## config.mk

```make
export PLATFORM = ihp-sg13g2
export DESIGN_NAME = vga_fb_arbiter
export DESIGN_NICKNAME = d
export VERILOG_FILES = /design/src/rtl/vga_pkg.sv /design/src/rtl/vga_pix_fifo.sv /design/src/rtl/vga_fb_arbiter.sv
export SDC_FILE = /design/constraint.sdc
export NUM_CORES = 1
export LEC_CHECK = 0
export ABC_AREA = 0
export ABC_CLOCK_PERIOD_IN_PS = 2300
export BUFFER_PORTS_ARGS = -buffer_cell sg13g2_buf_4
export CORE_MARGIN = 22
export CORE_UTILIZATION = 30
export CTS_CLUSTER_DIAMETER = 200
export CTS_CLUSTER_SIZE = 8
export DETAILED_ROUTE_END_ITERATION = 10
export GPL_ROUTABILITY_DRIVEN = 0
export SYNTH_ARGS = -nofsm -noshare
export SYNTH_HDL_FRONTEND = slang
export SYNTH_SLANG_ARGS = --single-unit
```

## constraint.sdc

```tcl
create_clock -name clk -period 2.3 [get_ports clk]
set_input_delay 0.575 -clock clk [delete_from_list [all_inputs] [get_ports clk]]
set_output_delay 0.575 -clock clk [all_outputs]
set_load 0.02 [all_outputs]
```

## src/rtl/vga_pkg.sv

```systemverilog
// Shared VGA constants, framebuffer geometry, pixel type and arbiter state encoding.
package vga_pkg;
  localparam int H_DISPLAY = 640;
  localparam int H_FRONT   = 16;
  localparam int H_SYNC    = 96;
  localparam int H_BACK    = 48;
  localparam int H_TOTAL   = H_DISPLAY + H_FRONT + H_SYNC + H_BACK;

  localparam int V_DISPLAY = 480;
  localparam int V_FRONT   = 10;
  localparam int V_SYNC    = 2;
  localparam int V_BACK    = 33;
  localparam int V_TOTAL   = V_DISPLAY + V_FRONT + V_SYNC + V_BACK;

  localparam int ADDR_W       = 19;
  localparam int FB_WORDS_INT = H_DISPLAY * V_DISPLAY;
  localparam logic [ADDR_W-1:0] FB_WORDS = ADDR_W'(FB_WORDS_INT);

  typedef logic [2:0] rgb_t;

  typedef enum logic [1:0] {
    ST_IDLE  = 2'd0,
    ST_FETCH = 2'd1,
    ST_WRITE = 2'd2
  } arb_state_t;
endpackage

```

## src/rtl/vga_pix_fifo.sv

```systemverilog
// Synchronous pixel prefetch FIFO with flush; head word is visible combinationally.
module vga_pix_fifo
  import vga_pkg::*;
#(
  parameter int DEPTH = 16
) (
  input  logic                     clk,
  input  logic                     rst_n,
  input  logic                     flush,
  input  logic                     push,
  input  rgb_t                     wdata,
  input  logic                     pop,
  output rgb_t                     rdata,
  output logic [$clog2(DEPTH):0]   count,
  output logic                     empty,
  output logic                     full
);
  localparam int PW = $clog2(DEPTH);
  localparam int CW = PW + 1;

  rgb_t            mem_q [DEPTH];
  logic [PW-1:0]   wr_ptr_q, wr_ptr_d;
  logic [PW-1:0]   rd_ptr_q, rd_ptr_d;
  logic [CW-1:0]   count_q, count_d;
  logic            do_push, do_pop;

  assign empty   = (count_q == '0);
  assign full    = (count_q == CW'(DEPTH));
  assign count   = count_q;
  assign rdata   = empty ? '0 : mem_q[rd_ptr_q];
  assign do_push = push && !full && !flush;
  assign do_pop  = pop && !empty && !flush;

  always_comb begin
    wr_ptr_d = wr_ptr_q;
    rd_ptr_d = rd_ptr_q;
    count_d  = count_q;
    if (flush) begin
      wr_ptr_d = '0;
      rd_ptr_d = '0;
      count_d  = '0;
    end else begin
      if (do_push) wr_ptr_d = wr_ptr_q + PW'(1);
      if (do_pop)  rd_ptr_d = rd_ptr_q + PW'(1);
      count_d = count_q + CW'(do_push) - CW'(do_pop);
    end
  end

  always_ff @(posedge clk or negedge rst_n) begin
    if (!rst_n) begin
      wr_ptr_q <= '0;
      rd_ptr_q <= '0;
      count_q  <= '0;
    end else begin
      wr_ptr_q <= wr_ptr_d;
      rd_ptr_q <= rd_ptr_d;
      count_q  <= count_d;
    end
  end

  // Storage needs no reset: count gates every read of it.
  always_ff @(posedge clk) begin
    if (do_push) mem_q[wr_ptr_q] <= wdata;
  end
endmodule

```

## src/rtl/vga_fb_arbiter.sv

```systemverilog
// Single-port framebuffer arbiter: scanout prefetch vs. draw writes.
// Optional FB_UNDERFLOW_CNT_EN adds a saturating underflow_cnt output.
//
//   state    | meaning (op on mem_* in the cycle after the decision)
//   ST_IDLE  | no access, mem_en = 0
//   ST_FETCH | scanout read at fetch_addr
//   ST_WRITE | draw write (acked; dropped on the bus if address out of range)
module vga_fb_arbiter
  import vga_pkg::*;
#(
  parameter int FIFO_DEPTH = 16,
  parameter int LOW_WM     = 4
) (
  input  logic              clk,
  input  logic              rst_n,
  input  logic              frame_start,
  input  logic              pix_pop,
  output logic [2:0]        pix_rgb,
  output logic              pix_valid,
  output logic              underflow,
  input  logic              wr_req,
  input  logic [ADDR_W-1:0] wr_addr,
  input  logic [2:0]        wr_rgb,
  output logic              wr_ack,
  output logic              mem_en,
  output logic              mem_we,
  output logic [ADDR_W-1:0] mem_addr,
  output logic [2:0]        mem_wdata,
  input  logic [2:0]        mem_rdata
`ifdef FB_UNDERFLOW_CNT_EN
  ,
  output logic [15:0]       underflow_cnt
`endif
);
  localparam int CW = $clog2(FIFO_DEPTH) + 1;
  localparam int OW = CW + 1;
  localparam logic [OW-1:0] DEPTH_O = OW'(FIFO_DEPTH);
  localparam logic [OW-1:0] LOW_O   = OW'(LOW_WM);

  arb_state_t        state_q, state_d;
  logic [ADDR_W-1:0] fetch_addr_q, fetch_addr_d;
  logic              rd_ret_q, rd_ret_d;
  logic              mem_en_q, mem_en_d;
  logic              mem_we_q, mem_we_d;
  logic [ADDR_W-1:0] mem_addr_q, mem_addr_d;
  rgb_t              mem_wdata_q, mem_wdata_d;
  logic              wr_ack_q, wr_ack_d;

  logic [CW-1:0]     fifo_count;
  logic              fifo_empty, fifo_full, fifo_push;
  rgb_t              fifo_rdata;
  logic              rd_issue;
  logic [OW-1:0]     occ;
  logic              room, more, low, wr_in_range;

  // A read on the bus now, and one whose data returns now, both hold a slot.
  assign rd_issue    = (state_q == ST_FETCH);
  assign occ         = OW'(fifo_count) + OW'(rd_issue) + OW'(rd_ret_q);
  assign room        = (occ < DEPTH_O) && !fifo_full;
  assign more        = (fetch_addr_q < FB_WORDS);
  assign low         = (occ < LOW_O);
  assign wr_in_range = (wr_addr < FB_WORDS);
  assign fifo_push   = rd_ret_q && !frame_start;

  always_comb begin
    state_d      = ST_IDLE;
    fetch_addr_d = fetch_addr_q;
    rd_ret_d     = rd_issue && !frame_start;
    mem_en_d     = 1'b0;
    mem_we_d     = 1'b0;
    mem_addr_d   = '0;
    mem_wdata_d  = '0;
    wr_ack_d     = 1'b0;
    if (frame_start) begin
      fetch_addr_d = '0;
    end else if (more && room && (low || !wr_req)) begin
      state_d      = ST_FETCH;
      fetch_addr_d = fetch_addr_q + ADDR_W'(1);
      mem_en_d     = 1'b1;
      mem_addr_d   = fetch_addr_q;
    end else if (wr_req && !(more && low) && !wr_ack_q) begin
      state_d  = ST_WRITE;
      wr_ack_d = 1'b1;
      if (wr_in_range) begin
        mem_en_d    = 1'b1;
        mem_we_d    = 1'b1;
        mem_addr_d  = wr_addr;
        mem_wdata_d = wr_rgb;
      end
    end
  end

  always_ff @(posedge clk or negedge rst_n) begin
    if (!rst_n) begin
      state_q      <= ST_IDLE;
      fetch_addr_q <= '0;
      rd_ret_q     <= 1'b0;
      mem_en_q     <= 1'b0;
      mem_we_q     <= 1'b0;
      mem_addr_q   <= '0;
      mem_wdata_q  <= '0;
      wr_ack_q     <= 1'b0;
    end else begin
      state_q      <= state_d;
      fetch_addr_q <= fetch_addr_d;
      rd_ret_q     <= rd_ret_d;
      mem_en_q     <= mem_en_d;
      mem_we_q     <= mem_we_d;
      mem_addr_q   <= mem_addr_d;
      mem_wdata_q  <= mem_wdata_d;
      wr_ack_q     <= wr_ack_d;
    end
  end

  vga_pix_fifo #(.DEPTH(FIFO_DEPTH)) u_fifo (
    .clk   (clk),
    .rst_n (rst_n),
    .flush (frame_start),
    .push  (fifo_push),
    .wdata (mem_rdata),
    .pop   (pix_pop),
    .rdata (fifo_rdata),
    .count (fifo_count),
    .empty (fifo_empty),
    .full  (fifo_full)
  );

  assign pix_rgb   = fifo_rdata;
  assign pix_valid = !fifo_empty;
  assign underflow = pix_pop && fifo_empty;
  assign wr_ack    = wr_ack_q;
  assign mem_en    = mem_en_q;
  assign mem_we    = mem_we_q;
  assign mem_addr  = mem_addr_q;
  assign mem_wdata = mem_wdata_q;

`ifdef FB_UNDERFLOW_CNT_EN
  logic [15:0] ucnt_q, ucnt_d;

  always_comb begin
    ucnt_d = ucnt_q;
    if (underflow && (ucnt_q != 16'hFFFF)) ucnt_d = ucnt_q + 16'd1;
  end

  always_ff @(posedge clk or negedge rst_n) begin
    if (!rst_n) ucnt_q <= '0;
    else        ucnt_q <= ucnt_d;
  end

  assign underflow_cnt = ucnt_q;
`endif
endmodule

```

## ihp-sg13g2_excerpts/config.mk

```make
# From ihp-sg13g2/config.mk (excerpt)
# A value set with ?= is a default, which the design's own settings replace.
export DONT_USE_CELLS += \
sg13g2_lgcp_1 \
sg13g2_sighold \
sg13g2_slgcp_1 \
sg13g2_dfrbp_2
export IO_PLACER_V ?= Metal2
export IO_PLACER_H ?= Metal3
export MIN_ROUTING_LAYER    ?= Metal2
export MAX_ROUTING_LAYER    ?= Metal5
```

## ihp-sg13g2_excerpts/tech.lef

```lef
# From ihp-sg13g2/lef/sg13g2_tech.lef (excerpt)
LAYER Metal1
  TYPE ROUTING ;
  DIRECTION HORIZONTAL ;
  PITCH 0.42 ;
  WIDTH 0.16 ;
END Metal1
LAYER Metal2
  TYPE ROUTING ;
  DIRECTION VERTICAL ;
  PITCH 0.48 ;
  WIDTH 0.20 ;
END Metal2
LAYER Metal3
  TYPE ROUTING ;
  DIRECTION HORIZONTAL ;
  PITCH 0.42 ;
  WIDTH 0.20 ;
END Metal3
LAYER Metal4
  TYPE ROUTING ;
  DIRECTION VERTICAL ;
  PITCH 0.48 ;
  WIDTH 0.20 ;
END Metal4
LAYER Metal5
  TYPE ROUTING ;
  DIRECTION HORIZONTAL ;
  PITCH 0.42 ;
  WIDTH 0.20 ;
END Metal5
# From ihp-sg13g2/lef/sg13g2_stdcell.lef (excerpt)
SITE CoreSite
  CLASS CORE ;
  SIZE 0.48 BY 3.78 ;
END CoreSite
```

## ihp-sg13g2_excerpts/setRC.tcl

```tcl
# From ihp-sg13g2/setRC.tcl (excerpt)
# Resistance in kohm and capacitance in pF, per um of wire. Final timing uses extracted values instead.
set_layer_rc -layer Metal2 -resistance 2.53519E-03 -capacitance 1.69121E-04
set_layer_rc -layer Metal3 -resistance 1.54329E-03 -capacitance 1.82832E-04
set_layer_rc -layer Metal4 -resistance 6.31424E-04 -capacitance 1.66454E-04
set_layer_rc -layer Metal5 -resistance 6.84051E-04 -capacitance 8.57431E-05
set_wire_rc -signal -resistance 2.07259E-03 -capacitance 1.73072E-04
set_wire_rc -clock -resistance 2.48603E-03 -capacitance 1.44812E-04
```

## ihp-sg13g2_excerpts/cells.lib

```liberty
/* Parts of the Liberty data used for synthesis and timing (excerpt, values as in the source).
   Cells: for some kinds of gate, the type with the most instances after synthesis of run 1. Some
   cells of the worst setup path after layout of run 1 are included. Some of that path's arcs have
   their delay table, in full. The other tables are samples, cut to their first index points.
   Everything else is left out. */
/* ihp-sg13g2/lib/sg13g2_stdcell_typ_1p20V_25C.lib */
library (sg13g2_stdcell_typ_1p20V_25C) {
  delay_model : table_lookup;
  capacitive_load_unit (1,pf);
  leakage_power_unit : "1pW";
  time_unit : "1ns";
  voltage_unit : "1V";
  input_threshold_pct_fall : 50;
  input_threshold_pct_rise : 50;
  nom_temperature : 25;
  nom_voltage : 1.2;
  output_threshold_pct_fall : 50;
  output_threshold_pct_rise : 50;
  slew_lower_threshold_pct_fall : 20;
  slew_lower_threshold_pct_rise : 20;
  slew_upper_threshold_pct_fall : 80;
  slew_upper_threshold_pct_rise : 80;
  operating_conditions (sg13g2_stdcell_typ_1p20V_25C) {
    process : 1;
    temperature : 25;
    voltage : 1.2;
  }
  lu_table_template (TIMING_DELAY_7x7ds1) {
    variable_1 : input_net_transition;
    variable_2 : total_output_net_capacitance;
  }
  power_lut_template (passive_POWER_7x1ds1) {
    variable_1 : input_transition_time;
  }
  cell (sg13g2_buf_4) {
    area : 14.5152;
    pin (X) {
      direction : "output";
      function : "A";
      timing () {
        related_pin : "A";
        timing_sense : positive_unate;
        timing_type : combinational;
        cell_fall (TIMING_DELAY_7x7ds1) {
          index_1 ("0.0186, 0.0966, 0.174, 0.3294, 0.6408, 1.263, 2.5074");
          index_2 ("0.001, 0.0936, 0.156, 0.2592, 0.432, 0.72, 1.2");
          values ( \
            "0.0624446, 0.126646, 0.162059, 0.219971, 0.3164, 0.47678, 0.744084", \
            "0.0998451, 0.165055, 0.200625, 0.258456, 0.354944, 0.515315, 0.782426", \
            "0.124525, 0.191821, 0.227359, 0.285247, 0.381483, 0.541902, 0.809068", \
            "0.159644, 0.231784, 0.267445, 0.325087, 0.421314, 0.581694, 0.848629", \
            "0.206049, 0.287523, 0.324136, 0.381138, 0.476863, 0.636349, 0.903047", \
            "0.260422, 0.356317, 0.393672, 0.451581, 0.546171, 0.704788, 0.970741", \
            "0.316414, 0.433542, 0.476436, 0.536923, 0.632485, 0.792146, 1.05667" \
          );
        }
      }
    }
    pin (A) {
      direction : "input";
      capacitance : 0.00370215;
    }
  }
  cell (sg13g2_dfrbpq_1) {
    area : 48.9888;
    cell_leakage_power : 510.516;
    pin (Q) {
      direction : "output";
      function : "IQ";
    }
    pin (CLK) {
      direction : "input";
      capacitance : 0.00276968;
      internal_power () {
        rise_power (passive_POWER_7x1ds1) {
          index_1 ("0.0186, 0.0966");
          values ( \
            "0.0110468, 0.0106605" \
          );
        }
      }
    }
    pin (D) {
      direction : "input";
      capacitance : 0.00141962;
    }
    pin (RESET_B) {
      direction : "input";
      capacitance : 0.00508666;
    }
    ff (IQ,IQN) {
      clear : "RESET_B'";
      clocked_on : "CLK";
      next_state : "D";
    }
  }
  cell (sg13g2_inv_1) {
    area : 5.4432;
    cell_leakage_power : 63.0032;
    pin (Y) {
      direction : "output";
      function : "!(A)";
    }
    pin (A) {
      direction : "input";
      capacitance : 0.00286745;
    }
  }
  cell (sg13g2_mux2_1) {
    area : 18.144;
    cell_leakage_power : 246.339;
    pin (X) {
      direction : "output";
      function : "(!S*A0)+(S*A1)";
    }
    pin (A0) {
      direction : "input";
      capacitance : 0.00278055;
    }
    pin (A1) {
      direction : "input";
      capacitance : 0.00288461;
    }
    pin (S) {
      direction : "input";
      capacitance : 0.00505031;
    }
  }
  cell (sg13g2_mux4_1) {
    area : 38.1024;
    pin (X) {
      direction : "output";
      function : "(A0*(!S0*!S1))+(A1*(S0*!S1))+(A2*(!S0*S1))+(A3*(S0*S1))";
      timing () {
        related_pin : "A3";
        timing_sense : positive_unate;
        timing_type : combinational;
        cell_fall (TIMING_DELAY_7x7ds1) {
          index_1 ("0.0186, 0.0966, 0.174, 0.3294, 0.6408, 1.263, 2.5074");
          index_2 ("0.001, 0.0234, 0.039, 0.0648, 0.108, 0.18, 0.3");
          values ( \
            "0.171646, 0.252591, 0.292632, 0.35304, 0.450289, 0.609899, 0.875172", \
            "0.202228, 0.283032, 0.323331, 0.383775, 0.480932, 0.640871, 0.905893", \
            "0.227146, 0.308496, 0.348614, 0.409296, 0.506531, 0.666243, 0.931639", \
            "0.267934, 0.351823, 0.392339, 0.453465, 0.551104, 0.710953, 0.976282", \
            "0.329568, 0.418673, 0.460433, 0.522594, 0.620875, 0.781179, 1.04643", \
            "0.412592, 0.512076, 0.556659, 0.621203, 0.719968, 0.880527, 1.14614", \
            "0.519973, 0.63789, 0.687234, 0.755539, 0.857572, 1.0203, 1.2863" \
          );
        }
      }
    }
    pin (A0) {
      direction : "input";
      capacitance : 0.0027824;
    }
    pin (A1) {
      direction : "input";
      capacitance : 0.00275974;
    }
    pin (A2) {
      direction : "input";
      capacitance : 0.00278105;
    }
    pin (A3) {
      direction : "input";
      capacitance : 0.00284281;
    }
    pin (S0) {
      direction : "input";
      capacitance : 0.00824878;
    }
    pin (S1) {
      direction : "input";
      capacitance : 0.00501805;
    }
  }
  cell (sg13g2_nor2_1) {
    area : 7.2576;
    cell_leakage_power : 82.9235;
    pin (Y) {
      direction : "output";
      function : "!(A+B)";
    }
    pin (A) {
      direction : "input";
      capacitance : 0.00304068;
    }
    pin (B) {
      direction : "input";
      capacitance : 0.00291906;
    }
  }
}
```

; Use of the excerpt's cells after synthesis of run 1
[synth_cell_usage]
columns = lib_cell, n, area_um2
row1 = dfrbpq_1, 107, 5241.8
row2 = mux2_1, 65, 1179.4
row3 = nor2_1, 61, 442.7
row4 = inv_1, 26, 141.5
row5 = mux4_1, 15, 571.5
row6 = buf_4, 6, 87.1
row7 = types not in the excerpt (33), 215, 2355.1
row8 = total, 495, 10019.1

; Worst setup path after layout of run 1, arc by arc
; Loads are pin plus wire capacitance. Wire resistance can move a delay away from a plain table lookup.
[layout_path_start]
path_type = register to output
launch_clock_arrival_ns = 0.2895
[layout_path_arcs]
columns = lib_cell, pins, edges, input_wire_delay_ns, input_transition_ns, load_cap_pF, arc_delay_ns, t_out_ns
row1 = dfrbpq_1, CLK -> Q, rise -> rise, 0.0000, 0.0293, 0.0459, 0.2889, 0.5785
row2 = buf_2, A -> X, rise -> rise, 0.0006, 0.1909, 0.0982, 0.2658, 0.8449
row3 = mux4_1, S0 -> X, rise -> fall, 0.0011, 0.2057, 0.0094, 0.2973, 1.1433
row4 = mux4_1, A3 -> X, fall -> fall, 0.0001, 0.0584, 0.0068, 0.2081, 1.3515
row5 = and2_1, B -> X, fall -> fall, 0.0001, 0.0510, 0.0045, 0.0852, 1.4368
row6 = buf_4, A -> X, fall -> fall, 0.0000, 0.0288, 0.0224, 0.0821, 1.5190
[layout_capture]
arrival_time_ns = 1.5193
t_required_ns = 1.7250
path_slack_ns = 0.2057

==> impl_results.md, run 1 <==
* Status: finished, violations left
* Violated checks: max-fanout violations
* Max_slew headroom at 79.04%
* CTS HTree Levels at 4
* Upper clock frequency limit at 477.5 MHz
* Seq/Total Area, Yosys at 52.32%
* Worst Path Class, Setup: reg -> out
* Avg Vias per Cell at 6.065
* Total Neg Setup Slack at 0 ns
* Number of optimization iterations in the first detailed-route pass at 4
* Flip-flop and latch count after synthesis at 107
* # fillers at 2103
* Compound-cell area share of the yosys netlist at 5.505%
* Maximum net fanout on the critical path at 8
* Peak supply drop at 5.085 mV
* Total power at 0.005247 W
* Parity-gate share of the synthesized area counting xor and xnor cells at 1.449%
* DP Wirelength at 13.61 mm
* Clock insertion delay at the later pin of the skew report at 0.30 ns
* Cell row count at 48
* Endpoint of the worst hold-timing path: rd_ret_q$_DFF_PN0_
* Maximum buffer depth of the clock tree at 2
* Total routing usage reported by global routing at 4.606%
* Detailed router's first-iteration violation count at 107
* Die ar. at 0.05142 mm2
* Count of cell types in the netlist at 39
* Die extent in y at 226.8 um
* Root buffer selected by CTS: buf_8
* Floorplan die width at 226.8 um
* Proportion of layout cells with a drive suffix above 1 at 13.74%
* Final hold viol count at 0
* Reg-to-reg setup timing slack at 0.69 ns
* Leftover overflow at the end of global routing at 0
* Fin crit share at 91.05%
* Average size of a mapped cell at 20.24 um2
* Hold Path Cell Cnt at 1
* Required time reported for the critical path endpoint at 1.73 ns
* Basic-gate share of the synthesized area counting and, or, nand and nor cells at 16.24%
* Post-layout min period at 2.094 ns
* Number of antenna violations at the first check in global routing at 0
* Mapped cell area at 0.01002 mm2
* Total of endpoints with negative setup slack in the final report at 0
* Worst hold slack across all endpoints at 0.3052 ns
* P_leak at 1390 nW
* Number of well-tap cells placed at 0
* Non-Filler Instances at 633
* Startpoint type of the worst setup path: register
* Total power divided by cell area at 443.7 mW/mm2
* Combinational family with the most area after synthesis: multiplexers
* Residual DRC count at 0
* First-pass GRT wire length at 27.30 mm
* Worst clock skew on the final layout at 0.01363 ns
* Total clock sinks at 107
* Routed length per placed instance at 27.45 um
* Synth-to-layout area growth at 18.04%
* Clock tree from TritonCTS: done
* Maximum number of pins on one net before global-route repair at 17
* Total CTS buffers at 17
* Most used flip-flop cell after synthesis: dfrbpq_1
* Setup fix buffers added after clock tree synthesis at 0
* DRT antenna net count at 0
* Count of buffers from port buffering at 59
* Vias in the first global route at 4115
* Sequential standard cell area at 0.005242 mm2
* Ant diodes at 0
* Starting density of the core at 30.27%
* Depth of the most critical reg-to-reg path at 7
* Setup repair after global routing missed its margin: no
* Endpoint arrival time on the critical path at 1.52 ns
* Via Count at 3839
* Final Util at 35.73%
* Aggregate routed wire length at 17.38 mm
* Share of cell area taken by muxes after synthesis at 17.48%
* Standard cell core area at 0.03309 mm2
* Area occupied by multi-input gates at 0.004075 mm2
* Clock slew at the register clock pins of the worst setup and hold paths at 0.03 ns
* Worst flop-to-flop path startpoint: fetch_addr_q[12]$_DFFE_PN0P_
* Number of warning messages in the yosys log at 1
* Hold buffer count at cts at 0
* Placed Cells at 611
* Crit end category: primary output
* Number of placed I/O pins at 60
* Min-Delay Path Class: reg -> reg
* Max Cap Violations at 0
* Transition time at the pin with the least slew margin at 0.5256 ns
* Total count of max-transition violations in the final report at 0
* Quantity of gates resized following cts at 0
* Cell count after synthesis at 495
* Max-fanout violation count at 1
* Startpoint of the worst hold path: state_q[0]$_DFF_PN0_
* Critical register-to-register path endpoint: fetch_addr_q[5]$_DFFE_PN0P_
* Final Net Count at 660
critical path, cell delays in order (launching register included):
cell      delay, ns
dfrbpq_1       0.29
buf_2          0.27
mux4_1         0.30
mux4_1         0.21
and2_1         0.09
buf_4          0.08
worst max-delay path by stage:
stage	from	to	slack [ns]	cells after the start
floorplan	u_fifo.rd_ptr_q[0]$_DFFE_PN0P_	pix_rgb[0]	0.65	5
global placement	wr_addr[13]	mem_addr[4]$_DFF_PN0_	0.42	6
detailed placement	wr_addr[13]	mem_addr[9]$_DFF_PN0_	0.40	6
CTS	u_fifo.rd_ptr_q[0]$_DFFE_PN0P_	pix_rgb[0]	0.17	5
global route	u_fifo.rd_ptr_q[0]$_DFFE_PN0P_	pix_rgb[1]	0.12	5
finish	u_fifo.rd_ptr_q[0]$_DFFE_PN0P_	pix_rgb[1]	0.21	5
sequential cells by signal (all words and copies together) (netlist names):
signal and cells:
fetch_addr_q 19, mem_addr 19, mem_en 1, mem_wdata 3, mem_we 1, rd_ret_q 1, state_q 2, u_fifo.count 5
u_fifo.mem_q 48, u_fifo.rd_ptr_q 4, u_fifo.wr_ptr_q 4
power by group:
group	internal [W]	switching (W)
clock	0.00105	0.000532
combinational	0.000474	0.000398
sequential	0.00272	0.0000710
routing by layer:
layer	share of wire (%)	global-route usage [%]	routed length, um	vias up
Metal1	-	-	-	2056
Metal2	56	11.90	9760	1757
Metal3	43	7.063	7402	26
Metal4	1.2	0	214	0
Metal5	0	0	0	-
per-stage QoR:
| step | area (um2) | worst slack, ns |
|---|---|---|
| 6_report | 11830 | 0.2057 |
| 5_1_grt | 11830 | 0.1227 |
| 4_1_cts | 11830 | 0.1708 |
| 3_5_place_dp | 11050 | 0.4030 |
| 3_3_place_gp | 11050 | 0.4217 |
| 2_1_floorplan | 10360 | 0.6538 |
synth_stat cells, drive strengths merged, types with 2 or more instances:
cell type  count  share of area (%)
or2            3               0.27
inv           27                1.5
nor4          28                3.2
mux4          15                5.7
o21ai          9               0.81
buf           42                5.5
and2          10               0.91
or4            2               0.31
a21oi         13                1.2
nand2         20                1.6
xor2           5               0.72
mux2          65                 12
nand3         14                1.3
and4           5               0.72
nor2b          8               0.80
nor3          16                1.4
dfrbpq       107                 52
nand3b         2               0.25
xnor2          5               0.72
nor2          61                4.4
nand4          5               0.54
a221oi         3               0.43
a21o          23                2.9
and3           3               0.38
layout by cell type (no fill, tap or decap), types with 2 or more instances in the layout:
cell type,instances
a21o_1,23
a21oi_1,12
a221oi_1,3
and2_1,10
and3_1,2
and4_1,5
buf_1,51
buf_16,16
buf_4,59
dfrbpq_1,107
inv_1,31
mux2_1,65
mux4_1,15
nand2_1,17
nand2_2,3
nand3_1,14
nand3b_1,2
nand4_1,5
nor2_1,61
nor2b_1,6
nor2b_2,2
nor3_1,16
nor4_1,27
o21ai_1,9
or2_1,3
tiehi,48
xnor2_1,5
xor2_1,5
layout make-up:
type | instances | area share [%]
Clock buffer | 17 | 6.336
Clock inverter | 5 | 0.2301
Inverter | 27 | 1.258
Multi-Input combinational cell | 318 | 34.46
Sequential cell | 107 | 44.32
Tie cell | 48 | 2.946
Timing Repair Buffer | 111 | 10.45
cells by family (layout without fill, tap and decap cells):
| logic type | after synthesis | after routing |
|---|---|---|
| other | 1 | 48 |
| AO/OA/AOI/OAI | 49 | 49 |
| buffers and inverters | 69 | 160 |
| AND/OR/NAND/NOR | 179 | 179 |
| flip-flops | 107 | 107 |
| XOR/XNOR | 10 | 10 |
| multiplexers | 80 | 80 |
(Power assumes the default switching activity.)
==> run 2: changes to the inputs <==
Settings changed: PLACE_DENSITY set to 0.59.
==> impl_results.md, run 2 (synthesized netlist as in run 1, its figures left out) <==
* Status: finished, violations left
* Violated checks: max-fanout violations
* Starting density of the core at 30.27%
* Leading cell type in the layout, fill and taps excluded: dfrbpq_1
* Required time reported for the critical path endpoint at 1.73 ns
* Total power divided by cell area at 444.2 mW/mm2
* Max_slew headroom at 80.79%
* Peak supply drop at 6.527 mV
* Wire length on Metal2 at 9.917 mm
* Commonest non-fill, non-tap cells in the layout: dfrbpq_1 (107), mux2_1 (65), nor2_1 (61)
* # fillers at 2062
* Crit end category: primary output
* Clock insertion delay at the later pin of the skew report at 0.30 ns
* CTS HTree Levels at 4
* Worst clock skew on the final layout at 0.005772 ns
* Via Count at 3845
* Routed length per placed instance at 28.17 um
* Maximum net fanout on the critical path at 8
* Clock slew at the register clock pins of the worst setup and hold paths at 0.03 ns
* Number of antenna violations at the first check in global routing at 0
* Total Neg Setup Slack at 0 ns
* Startpoint type of the worst setup path: register
* Total count of max-transition violations in the final report at 0
* Fin crit share at 92.63%
* Worst Path Class, Setup: reg -> out
* Min-Delay Path Class: reg -> reg
* Max Cap Violations at 0
* DRT antenna net count at 0
* Clock tree from TritonCTS: done
* Setup repair after global routing missed its margin: no
* Endpoint arrival time on the critical path at 1.56 ns
* Hold buffer count at cts at 0
* Max-fanout violation count at 1
* Number of placed I/O pins at 60
* Residual DRC count at 0
* Total clock sinks at 107
* Number of well-tap cells placed at 0
* Standard cell core area at 0.03309 mm2
* Ant diodes at 0
* Total routing usage reported by global routing at 4.687%
* Worst hold slack across all endpoints at 0.2661 ns
* Die extent in y at 226.8 um
* Final Net Count at 656
* Depth of the most critical reg-to-reg path at 7
* Count of buffering cells on the critical path with inverters included at 2
* Post-layout min period at 2.131 ns
* WP depth at 5
* Delay-heaviest family, CP: multiplexers
* Synth-to-layout area growth at 17.76%
* Metal3 wirelength from detailed routing at 7.347 mm
* P_leak at 1401 nW
* Number of optimization iterations in the first detailed-route pass at 4
* Cell type with the highest occurrence count on the critical path: mux4_1
* Cell row count at 48
* Total CTS buffers at 17
* Delay of the slowest critical-path stage at 0.38 ns
* Count of buffers from port buffering at 59
* Sum of Metal4 wire segment lengths after detailed routing at 452 um
* Detailed router's first-iteration violation count at 228
* Most flop-heavy register: u_fifo.mem_q
* Transition time at the pin with the least slew margin at 0.4816 ns
* Floorplan die width at 226.8 um
* Total of endpoints with negative setup slack in the final report at 0
* Flip-flop count of the largest register, all copies and words added at 48
* First-pass GRT wire length at 27.88 mm
* Quantity of gates resized following cts at 0
* Die ar. at 0.05142 mm2
* Proportion of layout cells with a drive suffix above 1 at 13.99%
* Upper clock frequency limit at 469.4 MHz
* Capturing instance or port of the critical path: pix_rgb[0]
* Avg Vias per Cell at 6.113
* DP Wirelength at 14.17 mm
* Reg-to-reg setup timing slack at 0.61 ns
* Maximum buffer depth of the clock tree at 2
* Vias in the first global route at 4165
* Worst flop-to-flop path startpoint: fetch_addr_q[12]$_DFFE_PN0P_
* Worst Setup SP: u_fifo.rd_ptr_q[0]$_DFFE_PN0P_
* Critical register-to-register path endpoint: fetch_addr_q[5]$_DFFE_PN0P_
* Root buffer selected by CTS: buf_8
* Leftover overflow at the end of global routing at 0
* Maximum number of pins on one net before global-route repair at 17
* Setup fix buffers added after clock tree synthesis at 0
* Final hold viol count at 0
* Aggregate routed wire length at 17.72 mm
* Slowest cell on crit path: dfrbpq_1
* Sequence of cells on the critical path: buf_2 > mux4_1 > mux4_1 > and2_1 > buf_4
run 2: how the worst min path moves through the flow:
stage	cells after the start	startpoint	end
6_report	1	state_q[0]$_DFF_PN0_	rd_ret_q$_DFF_PN0_
5_1_grt	1	state_q[0]$_DFF_PN0_	rd_ret_q$_DFF_PN0_
4_1_cts	1	state_q[0]$_DFF_PN0_	rd_ret_q$_DFF_PN0_
3_5_place_dp	1	state_q[0]$_DFF_PN0_	rd_ret_q$_DFF_PN0_
3_3_place_gp	1	state_q[0]$_DFF_PN0_	rd_ret_q$_DFF_PN0_
2_1_floorplan	1	state_q[0]$_DFF_PN0_	rd_ret_q$_DFF_PN0_
run 2: through the flow:
stage	setup slack [ns]	util, %	cell area, um2	total power, W	cells
final	0.1694	35.65	11800	0.005241	629
after global routing	0.05248	35.65	11800	0.005417	629
after CTS	0.1410	35.65	11800	0.005287	629
after detailed placement	0.4421	33.31	11020	0.003692	607
after global placement	0.4851	33.31	11020	0.003677	607
after floorplan	0.6538	-	10360	0.003480	542
run 2: routing by layer:
layer   vias up  track usage [%]  part of all wire (%)
Metal5        -                0                     0
Metal4        0           0.1116                   2.6
Metal3       68            7.090                    41
Metal2     1731            12.13                    56
Metal1     2046                -                     -
run 2: where the power goes:
group | switching (W) | total (W) | internal [W]
combinational | 0.000383 | 0.000854 | 0.000471
clock | 0.000533 | 0.00158 | 0.00105
sequential | 0.0000829 | 0.00281 | 0.00272
run 2: cell type report:
cell class,instances,area (um2),area share (%)
Multi-Input combinational cell,318,4075,34.54
Clock buffer,17,749.3,6.351
Inverter,27,148.8,1.261
Clock inverter,5,27.22,0.2307
Timing Repair Buffer,107,1208,10.24
Tie cell,48,348.4,2.952
Sequential cell,107,5242,44.43
==> run 3: changes to the inputs <==
Settings changed: CORE_UTILIZATION 30 to 50, PLACE_DENSITY 0.59 to 0.83, SYNTH_HIERARCHICAL set to 1.
==> impl_results.md, run 3 <==
* Status: finished, violations left
* Violated checks: max-fanout violations
* P_leak at 570.1 nW
* Upper clock frequency limit at 475.4 MHz
* Standard cell core area at 0.01987 mm2
* Required time reported for the critical path endpoint at 1.73 ns
* Post-layout min period at 2.103 ns
* # fillers at 972
* Max Cap Violations at 0
* Via Count at 4057
* Total routing usage reported by global routing at 6.967%
* First-pass GRT wire length at 27.42 mm
* Setup repair after global routing missed its margin: no
* Worst clock skew on the final layout at 0.004251 ns
* Wire length on Metal2 at 9.339 mm
* Sequential standard cell area at 0.005242 mm2
* Reg-to-reg setup timing slack at 0.64 ns
* Count of cell types in the netlist at 36
* Ant diodes at 0
* Die ar. at 0.03470 mm2
* Worst Path Class, Setup: reg -> out
* Biggest area contributors in the synthesized netlist: dfrbpq_1 (52%), mux2_1 (12%), mux4_1 (4.5%), o21ai_1 (3.3%), nor2_1 (2.0%)
* Avg Vias per Cell at 6.270
* Final hold viol count at 0
* Critical register-to-register path endpoint: mem_addr[0]$_DFF_PN0_
* Number of optimization iterations in the first detailed-route pass at 4
* Floorplan die width at 186.3 um
* Post-synth top area cell: dfrbpq_1
* Worst flop-to-flop path startpoint: u_fifo/count[3]$_DFF_PN0_
* Starting density of the core at 50.93%
* Max-fanout violation count at 1
* Endpoint of the worst hold-timing path: u_fifo/mem_q[8][0]$_DFFE_PP_
* Number of well-tap cells placed at 0
* Quantity of gates resized following cts at 0
* Endpoint arrival time on the critical path at 1.53 ns
* Total CTS buffers at 17
* Leading post-synthesis cells by instance count: dfrbpq_1 (107), mux2_1 (65), o21ai_1 (37)
* Number of warning messages in the yosys log at 4
* Routed length per placed instance at 26.97 um
* Count of buffers from port buffering at 59
* Commonest non-fill, non-tap cells in the layout: dfrbpq_1 (107), mux2_1 (65), buf_4 (60)
* Clock insertion delay at the later pin of the skew report at 0.30 ns
* Setup fix buffers added after clock tree synthesis at 0
* Proportion of layout cells with a drive suffix above 1 at 15.30%
* Fin crit share at 91.46%
* Clock slew at the register clock pins of the worst setup and hold paths at 0.03 ns
* Area occupied by multi-input gates at 0.004273 mm2
* Leading cell type in the layout, fill and taps excluded: dfrbpq_1
* Maximum buffer depth of the clock tree at 2
* Min-Delay Path Class: reg -> reg
* Die extent in y at 186.3 um
* Clock tree from TritonCTS: done
* Aggregate routed wire length at 17.45 mm
* Detailed router's first-iteration violation count at 196
* Hold Path Cell Cnt at 1
* Total Neg Setup Slack at 0 ns
* Total of endpoints with negative setup slack in the final report at 0
* Seq/Total Area, Yosys at 51.79%
* Metal3 wirelength from detailed routing at 7.654 mm
* Residual DRC count at 0
* Total count of max-transition violations in the final report at 0
* Root buffer selected by CTS: buf_8
* Startpoint of the worst hold path: u_fifo/mem_q[8][0]$_DFFE_PP_
* Total clock sinks at 107
* Vias in the first global route at 4165
* CTS HTree Levels at 4
* Number of antenna violations at the first check in global routing at 0
* Average size of a mapped cell at 20.16 um2
* Peak supply drop at 3.830 mV
* Most flop-heavy register: u_fifo/mem_q
* Crit end category: primary output
* Transition time at the pin with the least slew margin at 0.3858 ns
* DP Wirelength at 13.88 mm
* Number of placed I/O pins at 60
* DRT antenna net count at 0
* Depth of the most critical reg-to-reg path at 8
* Flip-flop and latch count after synthesis at 107
* Leftover overflow at the end of global routing at 0
* Sum of Metal4 wire segment lengths after detailed routing at 455 um
* Total power divided by cell area at 411.8 mW/mm2
* Max_slew headroom at 84.62%
* Final Net Count at 674
* Maximum number of pins on one net before global-route repair at 17
* Worst hold slack across all endpoints at 0.3174 ns
* Flip-flop count of the largest register, all copies and words added at 48
* Cell count after synthesis at 502
* Most used flip-flop cell after synthesis: dfrbpq_1
* Mapped cell area at 0.01012 mm2
* Cell row count at 37
* Hold buffer count at cts at 0
* Fraction of post-synthesis cell area in the top cell type by area at 51.79%
* Startpoint type of the worst setup path: register
* Synth-to-layout area growth at 19.02%
* Top-count cell post-synth: dfrbpq_1
* Maximum net fanout on the critical path at 8
[run 3: cells by family (layout without fill, tap and decap cells)]
family                 count (synthesis)  count (layout)  synth area share, %
buffers and inverters                 65             163                5.916
flip-flops                           107             107                51.79
XOR/XNOR                               6               6               0.8605
multiplexers                          77              77                16.17
other                                  1              48              0.07171
AO/OA/AOI/OAI                         71              71                6.920
AND/OR/NAND/NOR                      175             175                18.27
[run 3: cell type report]
cell class,instances,share of cell area [%]
sequential,107,43.52
inverter,34,1.597
clock inverter,5,0.2259
timing repair buffer,107,10.08
tie,48,2.892
clock buffer,17,6.221
multi-input combinational,329,35.47
[run 3: metrics by stage]
stage	std cells	power, W	setup WS [ns]	area (um2)	util, %
5_1_grt	647	0.005108	0.1165	12050	60.62
4_1_cts	647	0.004986	0.1757	12050	60.62
2_1_floorplan	549	0.003234	0.3719	10460	-
3_3_place_gp	625	0.003400	0.5143	11270	56.71
3_5_place_dp	625	0.003419	0.5036	11270	56.71
6_report	647	0.004961	0.1965	12050	60.62
[run 3: routing by layer]
layer | global-route usage (%) | part of all wire [%]
Metal2 | 18.00 | 54
Metal3 | 10.73 | 44
Metal4 | 0 | 2.6
Metal5 | 0 | 0
[run 3: power breakdown]
group,switching (W),internal (W),total [W]
logic,0.000349,0.000328,0.000677
registers,0.0000572,0.00267,0.00272
clock network,0.000514,0.00105,0.00156
total,0.000920,0.00404,0.00496
[run 3: worst max-delay path, stage by stage (launching register included)]
cell and delay [ns]:
dfrbpq_1 0.27, buf_2 0.26, mux4_1 0.21, nand2b_1 0.08, o21ai_1 0.06, a221oi_1 0.19
buf_4 0.16
[run 3: how the worst max path moves through the flow]
stage,from,to,slack [ns],depth (start not counted)
final,u_fifo/rd_ptr_q[2]$_DFFE_PN0P_,pix_rgb[2],0.20,6
after global routing,u_fifo/rd_ptr_q[2]$_DFFE_PN0P_,pix_rgb[2],0.12,6
after CTS,u_fifo/rd_ptr_q[2]$_DFFE_PN0P_,pix_rgb[2],0.18,6
after detailed placement,wr_req,mem_addr[0]$_DFF_PN0_,0.50,8
after global placement,u_fifo/rd_ptr_q[2]$_DFFE_PN0P_,pix_rgb[0],0.51,6
after floorplan,frame_start,u_fifo/mem_q[15][0]$_DFFE_PP_,0.37,10
